--- src/rtl/reco_dot_acc.sv ---
`default_nettype none
// ---------------------------------------------------------------------------
// reco_dot_acc : streaming unsigned dot-product accumulator, valid/ready out
// Revision 1.0
// ---------------------------------------------------------------------------
module reco_dot_acc #(
   parameter int bitwidth      = 32,
   parameter int inputBitwidth = 16,
   parameter int size          = 8
) (
   input  logic                     clk,
   input  logic                     rst,
   input  logic                     start,
   input  logic                     in_valid,
   input  logic [inputBitwidth-1:0] a_in,
   input  logic [inputBitwidth-1:0] b_in,
   output logic                     in_ready,
   output logic                     out_valid,
   input  logic                     out_ready,
   output logic [bitwidth-1:0]      data_out,
   output logic                     busy
);

   localparam int CNT_W = (size > 1) ? $clog2(size) : 1;
   localparam logic [CNT_W-1:0] LAST = CNT_W'(size - 1);

   typedef enum logic [1:0] {
      S_IDLE = 2'd0,
      S_ACC  = 2'd1,
      S_DONE = 2'd2
   } state_t;

   state_t                       state;
   logic [CNT_W-1:0]             cnt;
   logic [2*inputBitwidth-1:0]   prod;
   logic [bitwidth-1:0]          prod_ext;

   // Size cast zero-extends or truncates to the accumulator width.
   assign prod     = a_in * b_in;
   assign prod_ext = bitwidth'(prod);

   always_ff @(posedge clk or posedge rst) begin
      if (rst) begin
         state     <= S_IDLE;
         cnt       <= '0;
         data_out  <= '0;
         in_ready  <= 1'b0;
         out_valid <= 1'b0;
         busy      <= 1'b0;
      end else begin
         case (state)
            S_IDLE: begin
               if (start) begin
                  data_out <= '0;
                  cnt      <= '0;
                  state    <= S_ACC;
                  in_ready <= 1'b1;
                  busy     <= 1'b1;
               end
            end
            S_ACC: begin
               if (in_valid) begin
                  data_out <= data_out + prod_ext;
                  if (cnt == LAST) begin
                     cnt       <= '0;
                     state     <= S_DONE;
                     in_ready  <= 1'b0;
                     out_valid <= 1'b1;
                  end else begin
                     cnt <= cnt + 1'b1;
                  end
               end
            end
            S_DONE: begin
               if (out_ready) begin
                  state     <= S_IDLE;
                  out_valid <= 1'b0;
                  busy      <= 1'b0;
               end
            end
            default: begin
               state     <= S_IDLE;
               in_ready  <= 1'b0;
               out_valid <= 1'b0;
               busy      <= 1'b0;
            end
         endcase
      end
   end

endmodule
`default_nettype wire
--- config.mk ---
export PLATFORM = ihp-sg13g2
export DESIGN_NAME = reco_dot_acc
export DESIGN_NICKNAME = d
export VERILOG_FILES = /design/src/rtl/reco_dot_acc.sv
export SDC_FILE = /design/constraint.sdc
export NUM_CORES = 1
export LEC_CHECK = 0
export BUFFER_PORTS_ARGS = -buffer_cell sg13g2_buf_4
export CAP_MARGIN = 20
export CORE_UTILIZATION = 45
export DETAILED_ROUTE_END_ITERATION = 6
export RECOVER_POWER = 100
export SLEW_MARGIN = 20
export SYNTH_ARGS = -nofsm -noshare
export SYNTH_HDL_FRONTEND = slang
export SYNTH_SLANG_ARGS = --single-unit
--- constraint.sdc ---
create_clock -name clk -period 4.23 [get_ports clk]
set_input_delay 0.846 -clock clk [delete_from_list [all_inputs] [get_ports clk]]
set_output_delay 0.846 -clock clk [all_outputs]
set_load 0.01 [all_outputs]
--- ihp-sg13g2_excerpts/config.mk ---
# Some lines of ihp-sg13g2/config.mk
# The design's config.mk overrides what is set with ?=.
export DONT_USE_CELLS += \
sg13g2_lgcp_1 \
sg13g2_sighold \
sg13g2_slgcp_1 \
sg13g2_dfrbp_2
export MIN_ROUTING_LAYER    ?= Metal2
export MAX_ROUTING_LAYER    ?= Metal5
--- ihp-sg13g2_excerpts/tech.lef ---
# Some lines of ihp-sg13g2/lef/sg13g2_tech.lef
LAYER Metal1
  TYPE ROUTING ;
  DIRECTION HORIZONTAL ;
  PITCH 0.42 ;
  WIDTH 0.16 ;
END Metal1
LAYER Metal2
  TYPE ROUTING ;
  DIRECTION VERTICAL ;
  PITCH 0.48 ;
  WIDTH 0.20 ;
END Metal2
LAYER Metal3
  TYPE ROUTING ;
  DIRECTION HORIZONTAL ;
  PITCH 0.42 ;
  WIDTH 0.20 ;
END Metal3
LAYER Metal4
  TYPE ROUTING ;
  DIRECTION VERTICAL ;
  PITCH 0.48 ;
  WIDTH 0.20 ;
END Metal4
LAYER Metal5
  TYPE ROUTING ;
  DIRECTION HORIZONTAL ;
  PITCH 0.42 ;
  WIDTH 0.20 ;
END Metal5
# Some lines of ihp-sg13g2/lef/sg13g2_stdcell.lef
SITE CoreSite
  CLASS CORE ;
  SIZE 0.48 BY 3.78 ;
END CoreSite
--- ihp-sg13g2_excerpts/setRC.tcl ---
# Some lines of ihp-sg13g2/setRC.tcl
# kohm/um and pF/um, for estimates until the routed wires are extracted.
set_layer_rc -layer Metal2 -resistance 2.53519E-03 -capacitance 1.69121E-04
set_layer_rc -layer Metal3 -resistance 1.54329E-03 -capacitance 1.82832E-04
set_layer_rc -layer Metal4 -resistance 6.31424E-04 -capacitance 1.66454E-04
set_layer_rc -layer Metal5 -resistance 6.84051E-04 -capacitance 8.57431E-05
set_wire_rc -signal -resistance 2.07259E-03 -capacitance 1.73072E-04
set_wire_rc -clock -resistance 2.48603E-03 -capacitance 1.44812E-04
--- ihp-sg13g2_excerpts/cells.lib ---
/* An excerpt, not the whole library; the values are those that the flow read. It holds, for a
   selection of cell families, the type with the most total area after synthesis. Some cells of the
   worst setup path after layout are included. Some of that path's arcs have their delay table, in
   full. Further tables are examples, with their first few index points only. Other cells,
   attributes and tables are omitted. */
/* ihp-sg13g2/lib/sg13g2_stdcell_typ_1p20V_25C.lib */
library (sg13g2_stdcell_typ_1p20V_25C) {
  delay_model : table_lookup;
  capacitive_load_unit (1,pf);
  leakage_power_unit : "1pW";
  time_unit : "1ns";
  voltage_unit : "1V";
  nom_temperature : 25;
  nom_voltage : 1.2;
  operating_conditions (sg13g2_stdcell_typ_1p20V_25C) {
    process : 1;
    temperature : 25;
    voltage : 1.2;
  }
  power_lut_template (POWER_7x7ds1) {
    variable_1 : input_transition_time;
    variable_2 : total_output_net_capacitance;
  }
  lu_table_template (TIMING_DELAY_7x7ds1) {
    variable_1 : input_net_transition;
    variable_2 : total_output_net_capacitance;
  }
  cell (sg13g2_buf_1) {
    area : 7.2576;
    cell_leakage_power : 110.317;
    pin (X) {
      direction : "output";
      function : "A";
      timing () {
        related_pin : "A";
        timing_sense : positive_unate;
        timing_type : combinational;
        cell_rise (TIMING_DELAY_7x7ds1) {
          index_1 ("0.0186, 0.0966, 0.174, 0.3294, 0.6408, 1.263, 2.5074");
          index_2 ("0.001, 0.0234, 0.039, 0.0648, 0.108, 0.18, 0.3");
          values ( \
            "0.0497009, 0.115315, 0.158891, 0.230819, 0.350969, 0.551218, 0.884669", \
            "0.0829743, 0.149228, 0.192875, 0.26469, 0.385024, 0.585176, 0.91895", \
            "0.103788, 0.170779, 0.214343, 0.286279, 0.406452, 0.606907, 0.940268", \
            "0.132908, 0.202704, 0.246186, 0.317797, 0.437829, 0.63809, 0.971759", \
            "0.172056, 0.249008, 0.292117, 0.363637, 0.483223, 0.683356, 1.01661", \
            "0.224761, 0.315172, 0.358203, 0.429152, 0.5489, 0.747993, 1.08054", \
            "0.295565, 0.406667, 0.45348, 0.525325, 0.64542, 0.845755, 1.1786" \
          );
        }
      }
    }
    pin (A) {
      direction : "input";
      capacitance : 0.00226339;
    }
  }
  cell (sg13g2_dfrbpq_1) {
    area : 48.9888;
    cell_leakage_power : 510.516;
    pin (Q) {
      direction : "output";
      function : "IQ";
    }
    pin (CLK) {
      direction : "input";
      capacitance : 0.00276968;
    }
    pin (D) {
      direction : "input";
      capacitance : 0.00141962;
    }
    pin (RESET_B) {
      direction : "input";
      capacitance : 0.00508666;
    }
    ff (IQ,IQN) {
      clear : "RESET_B'";
      clocked_on : "CLK";
      next_state : "D";
    }
  }
  cell (sg13g2_nand2_1) {
    area : 7.2576;
    cell_leakage_power : 81.2456;
    pin (Y) {
      direction : "output";
      function : "!(A*B)";
      internal_power () {
        related_pin : "B";
        rise_power (POWER_7x7ds1) {
          index_1 ("0.0186, 0.0966");
          index_2 ("0.001, 0.0234");
          values ( \
            "0.00191815, 0.00206323", \
            "0.00176814, 0.00192937" \
          );
        }
      }
    }
    pin (A) {
      direction : "input";
      capacitance : 0.00288593;
    }
    pin (B) {
      direction : "input";
      capacitance : 0.00297812;
    }
  }
  cell (sg13g2_nor2_1) {
    area : 7.2576;
    pin (Y) {
      direction : "output";
      function : "!(A+B)";
      timing () {
        related_pin : "B";
        timing_sense : negative_unate;
        timing_type : combinational;
        cell_fall (TIMING_DELAY_7x7ds1) {
          index_1 ("0.0186, 0.0966, 0.174, 0.3294, 0.6408, 1.263, 2.5074");
          index_2 ("0.001, 0.0234, 0.039, 0.0648, 0.108, 0.18, 0.3");
          values ( \
            "0.0219387, 0.0737406, 0.108211, 0.165142, 0.260506, 0.419373, 0.68405", \
            "0.0431965, 0.119781, 0.157191, 0.215366, 0.310773, 0.469518, 0.734276", \
            "0.0545436, 0.154157, 0.198188, 0.261703, 0.359724, 0.518755, 0.783124", \
            "0.0688692, 0.205559, 0.262306, 0.339533, 0.449556, 0.615191, 0.880689", \
            "0.0873237, 0.280785, 0.358076, 0.459941, 0.597672, 0.790102, 1.0737", \
            "0.10902, 0.384406, 0.495475, 0.63532, 0.822689, 1.06863, 1.40788", \
            "0.131103, 0.515321, 0.67762, 0.882984, 1.14255, 1.48329, 1.92656" \
          );
        }
      }
    }
    pin (A) {
      direction : "input";
      capacitance : 0.00304068;
    }
    pin (B) {
      direction : "input";
      capacitance : 0.00291906;
    }
  }
  cell (sg13g2_o21ai_1) {
    area : 9.072;
    cell_leakage_power : 126.64;
    pin (Y) {
      direction : "output";
      function : "!((A1+A2)*B1)";
    }
    pin (A1) {
      direction : "input";
      capacitance : 0.00337155;
    }
    pin (A2) {
      direction : "input";
      capacitance : 0.0033406;
    }
    pin (B1) {
      direction : "input";
      capacitance : 0.00320963;
    }
  }
  cell (sg13g2_xnor2_1) {
    area : 14.5152;
    cell_leakage_power : 194.767;
    pin (Y) {
      direction : "output";
      function : "!(A^B)";
      internal_power () {
        related_pin : "B";
        rise_power (POWER_7x7ds1) {
          index_1 ("0.0186, 0.0966");
          index_2 ("0.001, 0.0234");
          values ( \
            "0.00795466, 0.0079216", \
            "0.00761747, 0.00777512" \
          );
        }
      }
    }
    pin (A) {
      direction : "input";
      capacitance : 0.00562179;
    }
    pin (B) {
      direction : "input";
      capacitance : 0.00508831;
    }
  }
}
Yosys cells after proc, flatten, opt, wreduce, memory -nomap -nowiden
Index checks and enable logic that the tools add are counted.
Widths: inputs -> output; s select.
{"block": "word_totals", "regBits": 40}
{"block": "classes", "n_mul": 1, "reduce_logical": 7, "eq_ne": 7, "add_sub_neg": 2, "bitwise": 3, "muxes": 21}
{"operator": "$mux 32", "count": 2}
{"operator": "$pmux 32 s2", "count": 1}
{"operator": "$add 32x32->32", "count": 1}
{"operator": "$mul 16x16->32", "count": 1}
{"operator": "$reduce_and 4->1", "count": 3}
{"operator": "$mux 3", "count": 3}
{"operator": "$pmux 1 s3", "count": 3}
{"operator": "$mux 2", "count": 4}
{"operator": "$ne 2x2->1 const B", "count": 4}
{"operator": "$mux 1", "count": 6}
{"operator": "$pmux 2 s3", "count": 1}
{"operator": "$pmux 3 s2", "count": 1}
{"operator": "$reduce_and 3->1", "count": 2}
{"operator": "$add 3x1->3 const B", "count": 1}
{"operator": "$eq 3x3->1 const B", "count": 1}
{"operator": "$not 1->1", "count": 3}
{"operator": "$eq 2x1->1 const B", "count": 1}
{"operator": "$eq 2x2->1 const B", "count": 1}
{"operator": "$logic_not 2->1", "count": 1}
{"operator": "$reduce_bool 2->1", "count": 1}

Longest topological paths before layout
{"block": "depth", "depth_word": 4, "mapped_depth": 35}

Least setup slack after synthesis
No wires, ideal clock.
{"block": "synth_path", "path_type": "input to register", "start": "in b_in[11]", "end": "reg data_out[30]", "stages": 32, "t_arrival_ps": 4332, "path_buffers": 7, "path_slack_ps": -230, "required_time_ps": 4102, "cell_sequence": "buf_4 buf_4 a22oi_1 o21ai_1 xor2_1 xor2_1 a21oi_1 or3_1 buf_1 and2_1 buf_1 a221oi_1 buf_2 a221oi_1 nor4_1 xnor2_1 a221oi_1 or3_1 buf_4 a221oi_1 a22oi_1 a221oi_1 o21ai_1 buf_4 a21oi_2 a21oi_2 nor3_2 or2_1 a221oi_1 nand3b_1 xnor2_1 o21ai_1"}
{"block": "synth_between", "elab_chain_len": 4}
{"item": "from (decl)", "line_no": "16", "source": "input logic [inputBitwidth-1:0] b_in,"}
{"item": "$mul 16x16->32", "line_no": "39", "source": "assign prod = a_in * b_in;"}
{"item": "$add 32x32->32", "line_no": "63", "source": "data_out <= data_out + prod_ext;"}
{"item": "$mux 32", "line_no": "62", "source": "if (in_valid) begin"}
{"item": "$pmux 32 s2", "line_no": "51", "source": "case (state)"}
{"item": "to (signal assigned)", "line_no": "63"}
{"item": "to (decl)", "line_no": "20", "source": "output logic [bitwidth-1:0] data_out,"}
No other way between the ends. The select of a mux whose other input is x is not followed.
A chain may end at the register's enable or synchronous reset.

Final worst setup path
{"block": "layout_path", "start": "in a_in[2]", "end": "reg data_out[29]"}
{"block": "layout_between", "elab_chain_len": 4}
{"item": "from (decl)", "line_no": "15", "source": "input logic [inputBitwidth-1:0] a_in,"}
{"item": "$mul 16x16->32", "line_no": "39"}
{"item": "$add 32x32->32", "line_no": "63"}
{"item": "$mux 32", "line_no": "62"}
{"item": "$pmux 32 s2", "line_no": "51"}
No other way between the ends. The select of a mux whose other input is x is not followed.

Cells and area after synthesis, for the excerpt's cell types
{"lib_cell": "xnor2_1", "count": 358, "area_um2": 5196.4}
{"lib_cell": "nand2_1", "count": 443, "area_um2": 3215.1}
{"lib_cell": "o21ai_1", "count": 274, "area_um2": 2485.7}
{"lib_cell": "dfrbpq_1", "count": 40, "area_um2": 1959.6}
{"lib_cell": "buf_1", "count": 171, "area_um2": 1241.0}
{"lib_cell": "nor2_1", "count": 160, "area_um2": 1161.2}
{"lib_cell": "other types (29)", "count": 1151, "area_um2": 12975.7}
{"lib_cell": "total", "count": 2597, "area_um2": 28234.8}

Slew, load and delay along the final worst setup path
Extracted parasitics: loads include the wires, and delays are computed at the effective capacitance, not at the whole load.
{"block": "layout_launch", "path_type": "input to register", "input_arrival_ns": 0.8460}
{"lib_cell": "buf_16", "arc": "A -> X", "edges": "fall -> fall", "wire_delay_in_ns": 0.0002, "in_slew_ns": 0.0005, "fanout": 8, "load_cap_pF": 0.0705, "cell_delay_ns": 0.0662, "t_out_ns": 0.9124}
{"lib_cell": "buf_1", "arc": "A -> X", "edges": "fall -> fall", "wire_delay_in_ns": 0.0027, "in_slew_ns": 0.0279, "fanout": 1, "load_cap_pF": 0.0112, "cell_delay_ns": 0.0816, "t_out_ns": 0.9968}
{"lib_cell": "buf_8", "arc": "A -> X", "edges": "fall -> fall", "wire_delay_in_ns": 0.0002, "in_slew_ns": 0.0432, "fanout": 7, "load_cap_pF": 0.0321, "cell_delay_ns": 0.0857, "t_out_ns": 1.0826}
{"lib_cell": "buf_1", "arc": "A -> X", "edges": "fall -> fall", "wire_delay_in_ns": 0.0005, "in_slew_ns": 0.0276, "fanout": 2, "load_cap_pF": 0.0082, "cell_delay_ns": 0.0742, "t_out_ns": 1.1574}
{"lib_cell": "a22oi_1", "arc": "B2 -> Y", "edges": "fall -> rise", "wire_delay_in_ns": 0.0001, "in_slew_ns": 0.0345, "fanout": 1, "load_cap_pF": 0.0038, "cell_delay_ns": 0.0713, "t_out_ns": 1.2288}
{"lib_cell": "nor2_1", "arc": "B -> Y", "edges": "rise -> fall", "wire_delay_in_ns": 0.0000, "in_slew_ns": 0.0729, "fanout": 1, "load_cap_pF": 0.0046, "cell_delay_ns": 0.0480, "t_out_ns": 1.2768}
{"lib_cell": "or2_1", "arc": "B -> X", "edges": "fall -> fall", "wire_delay_in_ns": 0.0000, "in_slew_ns": 0.0313, "fanout": 2, "load_cap_pF": 0.0153, "cell_delay_ns": 0.1324, "t_out_ns": 1.4092}
{"lib_cell": "buf_2", "arc": "A -> X", "edges": "fall -> fall", "wire_delay_in_ns": 0.0004, "in_slew_ns": 0.0633, "fanout": 3, "load_cap_pF": 0.0154, "cell_delay_ns": 0.1013, "t_out_ns": 1.5109}
{"lib_cell": "buf_1", "arc": "A -> X", "edges": "fall -> fall", "wire_delay_in_ns": 0.0001, "in_slew_ns": 0.0366, "fanout": 1, "load_cap_pF": 0.0057, "cell_delay_ns": 0.0719, "t_out_ns": 1.5830}
{"lib_cell": "and4_1", "arc": "A -> X", "edges": "fall -> fall", "wire_delay_in_ns": 0.0001, "in_slew_ns": 0.0276, "fanout": 2, "load_cap_pF": 0.0086, "cell_delay_ns": 0.0870, "t_out_ns": 1.6700}
{"lib_cell": "a221oi_1", "arc": "C1 -> Y", "edges": "fall -> rise", "wire_delay_in_ns": 0.0001, "in_slew_ns": 0.0407, "fanout": 1, "load_cap_pF": 0.0061, "cell_delay_ns": 0.1070, "t_out_ns": 1.7771}
{"lib_cell": "xnor2_1", "arc": "B -> Y", "edges": "rise -> rise", "wire_delay_in_ns": 0.0001, "in_slew_ns": 0.1430, "fanout": 1, "load_cap_pF": 0.0037, "cell_delay_ns": 0.1214, "t_out_ns": 1.8986}
{"lib_cell": "[16 not listed]"}
{"lib_cell": "nand4_1", "arc": "A -> Y", "edges": "fall -> rise", "wire_delay_in_ns": 0.0011, "in_slew_ns": 0.0346, "fanout": 1, "load_cap_pF": 0.0044, "cell_delay_ns": 0.0428, "t_out_ns": 3.7659}
{"lib_cell": "o21ai_1", "arc": "B1 -> Y", "edges": "rise -> fall", "wire_delay_in_ns": 0.0000, "in_slew_ns": 0.0498, "fanout": 2, "load_cap_pF": 0.0147, "cell_delay_ns": 0.1014, "t_out_ns": 3.8673}
{"lib_cell": "buf_2", "arc": "A -> X", "edges": "fall -> fall", "wire_delay_in_ns": 0.0003, "in_slew_ns": 0.1093, "fanout": 2, "load_cap_pF": 0.0084, "cell_delay_ns": 0.1114, "t_out_ns": 3.9790}
{"lib_cell": "o21ai_1", "arc": "A1 -> Y", "edges": "fall -> rise", "wire_delay_in_ns": 0.0001, "in_slew_ns": 0.0287, "fanout": 1, "load_cap_pF": 0.0040, "cell_delay_ns": 0.0913, "t_out_ns": 4.0703}
{"lib_cell": "a21o_2", "arc": "A2 -> X", "edges": "rise -> rise", "wire_delay_in_ns": 0.0000, "in_slew_ns": 0.0755, "fanout": 6, "load_cap_pF": 0.0284, "cell_delay_ns": 0.1610, "t_out_ns": 4.2314}
{"lib_cell": "buf_1", "arc": "A -> X", "edges": "rise -> rise", "wire_delay_in_ns": 0.0006, "in_slew_ns": 0.0730, "fanout": 1, "load_cap_pF": 0.0066, "cell_delay_ns": 0.0894, "t_out_ns": 4.3214}
{"lib_cell": "nand2_2", "arc": "A -> Y", "edges": "rise -> fall", "wire_delay_in_ns": 0.0001, "in_slew_ns": 0.0375, "fanout": 1, "load_cap_pF": 0.0048, "cell_delay_ns": 0.0415, "t_out_ns": 4.3629}
{"lib_cell": "a21oi_1", "arc": "A2 -> Y", "edges": "fall -> rise", "wire_delay_in_ns": 0.0000, "in_slew_ns": 0.0549, "fanout": 1, "load_cap_pF": 0.0047, "cell_delay_ns": 0.0904, "t_out_ns": 4.4533}
{"lib_cell": "o21ai_1", "arc": "A1 -> Y", "edges": "rise -> fall", "wire_delay_in_ns": 0.0000, "in_slew_ns": 0.0817, "fanout": 1, "load_cap_pF": 0.0045, "cell_delay_ns": 0.0840, "t_out_ns": 4.5374}
{"lib_cell": "and2_1", "arc": "A -> X", "edges": "fall -> fall", "wire_delay_in_ns": 0.0001, "in_slew_ns": 0.0598, "fanout": 1, "load_cap_pF": 0.0057, "cell_delay_ns": 0.0860, "t_out_ns": 4.6234}
{"lib_cell": "xnor2_1", "arc": "B -> Y", "edges": "fall -> fall", "wire_delay_in_ns": 0.0000, "in_slew_ns": 0.0293, "fanout": 1, "load_cap_pF": 0.0042, "cell_delay_ns": 0.0894, "t_out_ns": 4.7129}
{"lib_cell": "o21ai_1", "arc": "A2 -> Y", "edges": "fall -> rise", "wire_delay_in_ns": 0.0000, "in_slew_ns": 0.0522, "fanout": 1, "load_cap_pF": 0.0045, "cell_delay_ns": 0.0960, "t_out_ns": 4.8090}
{"block": "layout_path_end", "t_arrival_ns": 4.8090, "required_time_ns": 4.2760, "path_slack_ns": -0.5330}

==> flow_summary_export.csv <==
group,metric,value,unit
yosys,synth.area.mux_share,0.0109,
yosys,syn-cell-area,0.0282,mm2
cells_and_area,syn_to_final_growth,29.9,%
status,violations,"negative setup slack",
floorplan,start_util,0.460,
route,metal3_length,28300,um
cts,clkSlewWorstSetupHoldPaths,0.03,ns
critical_path,cp-start-kind,"input pin",
critical_path,critPathSlowestCell,"a221oi_1",
critical_path,r2r-start,"data_out[18]",
cells_and_area,multi_input_area,0.0233,mm2
sta,fin_tns_setup,-3.71,ns
yosys,synth_cells,2597,
floorplan,ios,72,
critical_path,rr_worst_depth,27,
yosys,ys_types,35,
run,maxCapViolCount,0,
status,status,"finished with violations",
critical_path,critPathMaxStageDelay,0.21,ns
floorplan,die_h,286,um
critical_path,crit_top_cell,"buf_1",
floorplan,num_rows,65,
route,dr.pass1.iters,5,
route,wire_per_inst,20.4,um
yosys,synth_xor_area_frac,0.254,
route,route.vias.total,20587,
cells_and_area,final_common_cell,"buf_1",
critical_path,crit_family,"compound AO/OA/AOI/OAI gates",
cts,cts_tree,"built",
yosys,syn_area_per_cell,10.9,um2
sta,hold_violations,0,
route,routed_wl,72500,um
placement,port_buffers,71,
cts,clock_path_buffers,2,
cells_and_area,seq_area,0.00196,mm2
sta,maxSlewViolCount,0,
global_route,grtUsageTotal,0.114,
critical_path,reg2reg_to,"data_out[31]",
yosys,synthSimpleGateAreaFrac,0.331,
route,ant_nets,0,
floorplan,core,0.0614,mm2
sta,drv_fanout,0,
yosys,synth_flop_cell,"dfrbpq_1",
cells_and_area,n_antenna_cell,0,
sta,fin_crit,4.76,ns
global_route,grt_overflow,0,
yosys,yosysWarnings,1,
floorplan,die_area,0.0815,mm2
route,route.detailed.drc,0,
sta,slew-limit-headroom,0.877,
yosys,synth_comb_area_leader,"simple AND/OR/NAND/NOR gates",
sta,worst_pin_slew,0.309,ns
critical_path,crit_path_end_kind,"flip-flop",
cells_and_area,final_cell_mix,"buf_1, nand2_1, xnor2_1",
route,routed-wl-metal4,5610,um
cells_and_area,nNetsFinal,3594,
placement,dp_hpwl,58600,um
critical_path,rrSetupSlack,0.52,ns
route,via_per_inst,5.79,
sta,clock.fmax,0.210,GHz
critical_path,crit_buf_inv,15,
sta,fin_ws,-0.533,ns
cells_and_area,fillerInstances,3519,
yosys,synth_nets,2634,
placement,routabilityCongestion,0.498,
cts,clk_root_buffer_cell,"buf_8",
global_route,grt_max_degree,9,
yosys,ys_seq_elements,40,
sta,fin_crit_sh,1.13,
global_route,grt_pass1_wl,115000,um
critical_path,critical_path.max_fanout,8,
worst_hold_path,min_to,"busy",
cts,cts-buffers-inserted,9,
floorplan,n_tap_cell,0,
yosys,ys_seq_area_frac,0.0694,
sta,fin_skew,0.00530,ns
route,top_layer_used,"Metal5",
worst_hold_path,hp-start,"busy",
floorplan,die_w,286,um
global_route,antenna_found_initial,0,
cts,cts.sinks,40,
cts,cts_hold_buf,0,
critical_path,cp.required,4.28,ns
route,drt_iter0_drc,1330,
global_route,grt_pass1_vias,19131,
cts,htreeDepth,3,
critical_path,setup.worst_path.class,"input pin to flip-flop",
yosys,synth_compound_area_frac,0.217,
worst_hold_path,hold_depth,2,
route,drt-metal2-wl,38600,um
sta,setup_violations,13,
worst_hold_path,min_path_type,"flip-flop to flip-flop",
sta,rsz0062_at_grt,"true",
cells_and_area,drive_gt1_frac,0.0911,
cts,clk_latency,0.18,ns
critical_path,worst-endpoint-arrival,4.81,ns
[timing repair]
item                       4_1_cts  5_1_grt
pin swaps                      180       86
setup endpoints to repair       11       17
hold endpoints to repair         0        0
resized for setup              123       63
gates cloned                     0        0
setup buffers                  184       45
[routing by layer]
metal   up-vias  GRT usage
Metal4        7    0.00531
Metal3      911      0.163
Metal1    10612          -
Metal5        -          0
Metal2     9057      0.301
[metrics by stage]
stage / area [um2] / utilization / cells / hold WS [ns] / worst slack, ns
after floorplan: 28600 / - / 2597 / 0.288 / -0.160
after global placement: 33900 / 0.552 / 3339 / 0.281 / -0.644
after detailed placement: 33900 / 0.552 / 3339 / 0.304 / -0.771
after CTS: 36200 / 0.590 / 3531 / 0.313 / -0.336
after global routing: 36700 / 0.597 / 3555 / 0.318 / -0.853
final: 36700 / 0.597 / 3555 / 0.303 / -0.533
[Yosys cell counts, drive strengths merged, types with 55 or more instances]
cell type	count	area (um2)
o21ai	274	2490
nand4	62	675
a22oi	72	781
or2	69	626
inv	65	354
a221oi	55	798
xor2	137	1990
nand2	446	3250
buf	285	2980
nand2b	56	513
nor2	162	1180
and2	80	726
xnor2	358	5200
a21o	66	838
a21oi	131	1210
[worst max-delay path by stage]
stage	from	to	depth (start not counted)
after floorplan	b_in[4]	data_out[30]	33
after global placement	b_in[6]	data_out[29]	31
after detailed placement	b_in[7]	data_out[31]	31
after CTS	a_in[1]	data_out[31]	31
after global routing	b_in[11]	data_out[31]	30
final	a_in[2]	data_out[29]	40
[worst register-to-register path: cells and delay by family (launching register included)]
kind	cells	stage delay, ns
flops	1	0.25
simple gates	9	1.20
xor+xnor	1	0.13
compound gates	14	1.68
buf+inv	3	0.32
[logic make-up (layout without fill, tap and decap cells)]
| group | count (synthesis) | in the layout |
|---|---|---|
| AND/OR/NAND/NOR | 1097 | 1097 |
| multiplexers | 17 | 17 |
| flip-flops | 40 | 40 |
| AO/OA/AOI/OAI | 598 | 598 |
| buffers and inverters | 350 | 1308 |
| XOR/XNOR | 495 | 495 |
[registers in the layout, indices dropped and copies added, names as in the netlist]
signal	cells
cnt	3
in_ready	1
data_out	32
out_valid	1
state	2
busy	1
[final cells by class]
class / count / area share
multi-input combinational: 2207 / 0.634
timing repair buffer: 1234 / 0.297
inverter: 65 / 0.00974
clock buffer: 9 / 0.00579
sequential: 40 / 0.0534
Power is left out: the tool's default activity adds up to more than one toggle a clock period on the data nets, which glitch-free logic cannot reach.
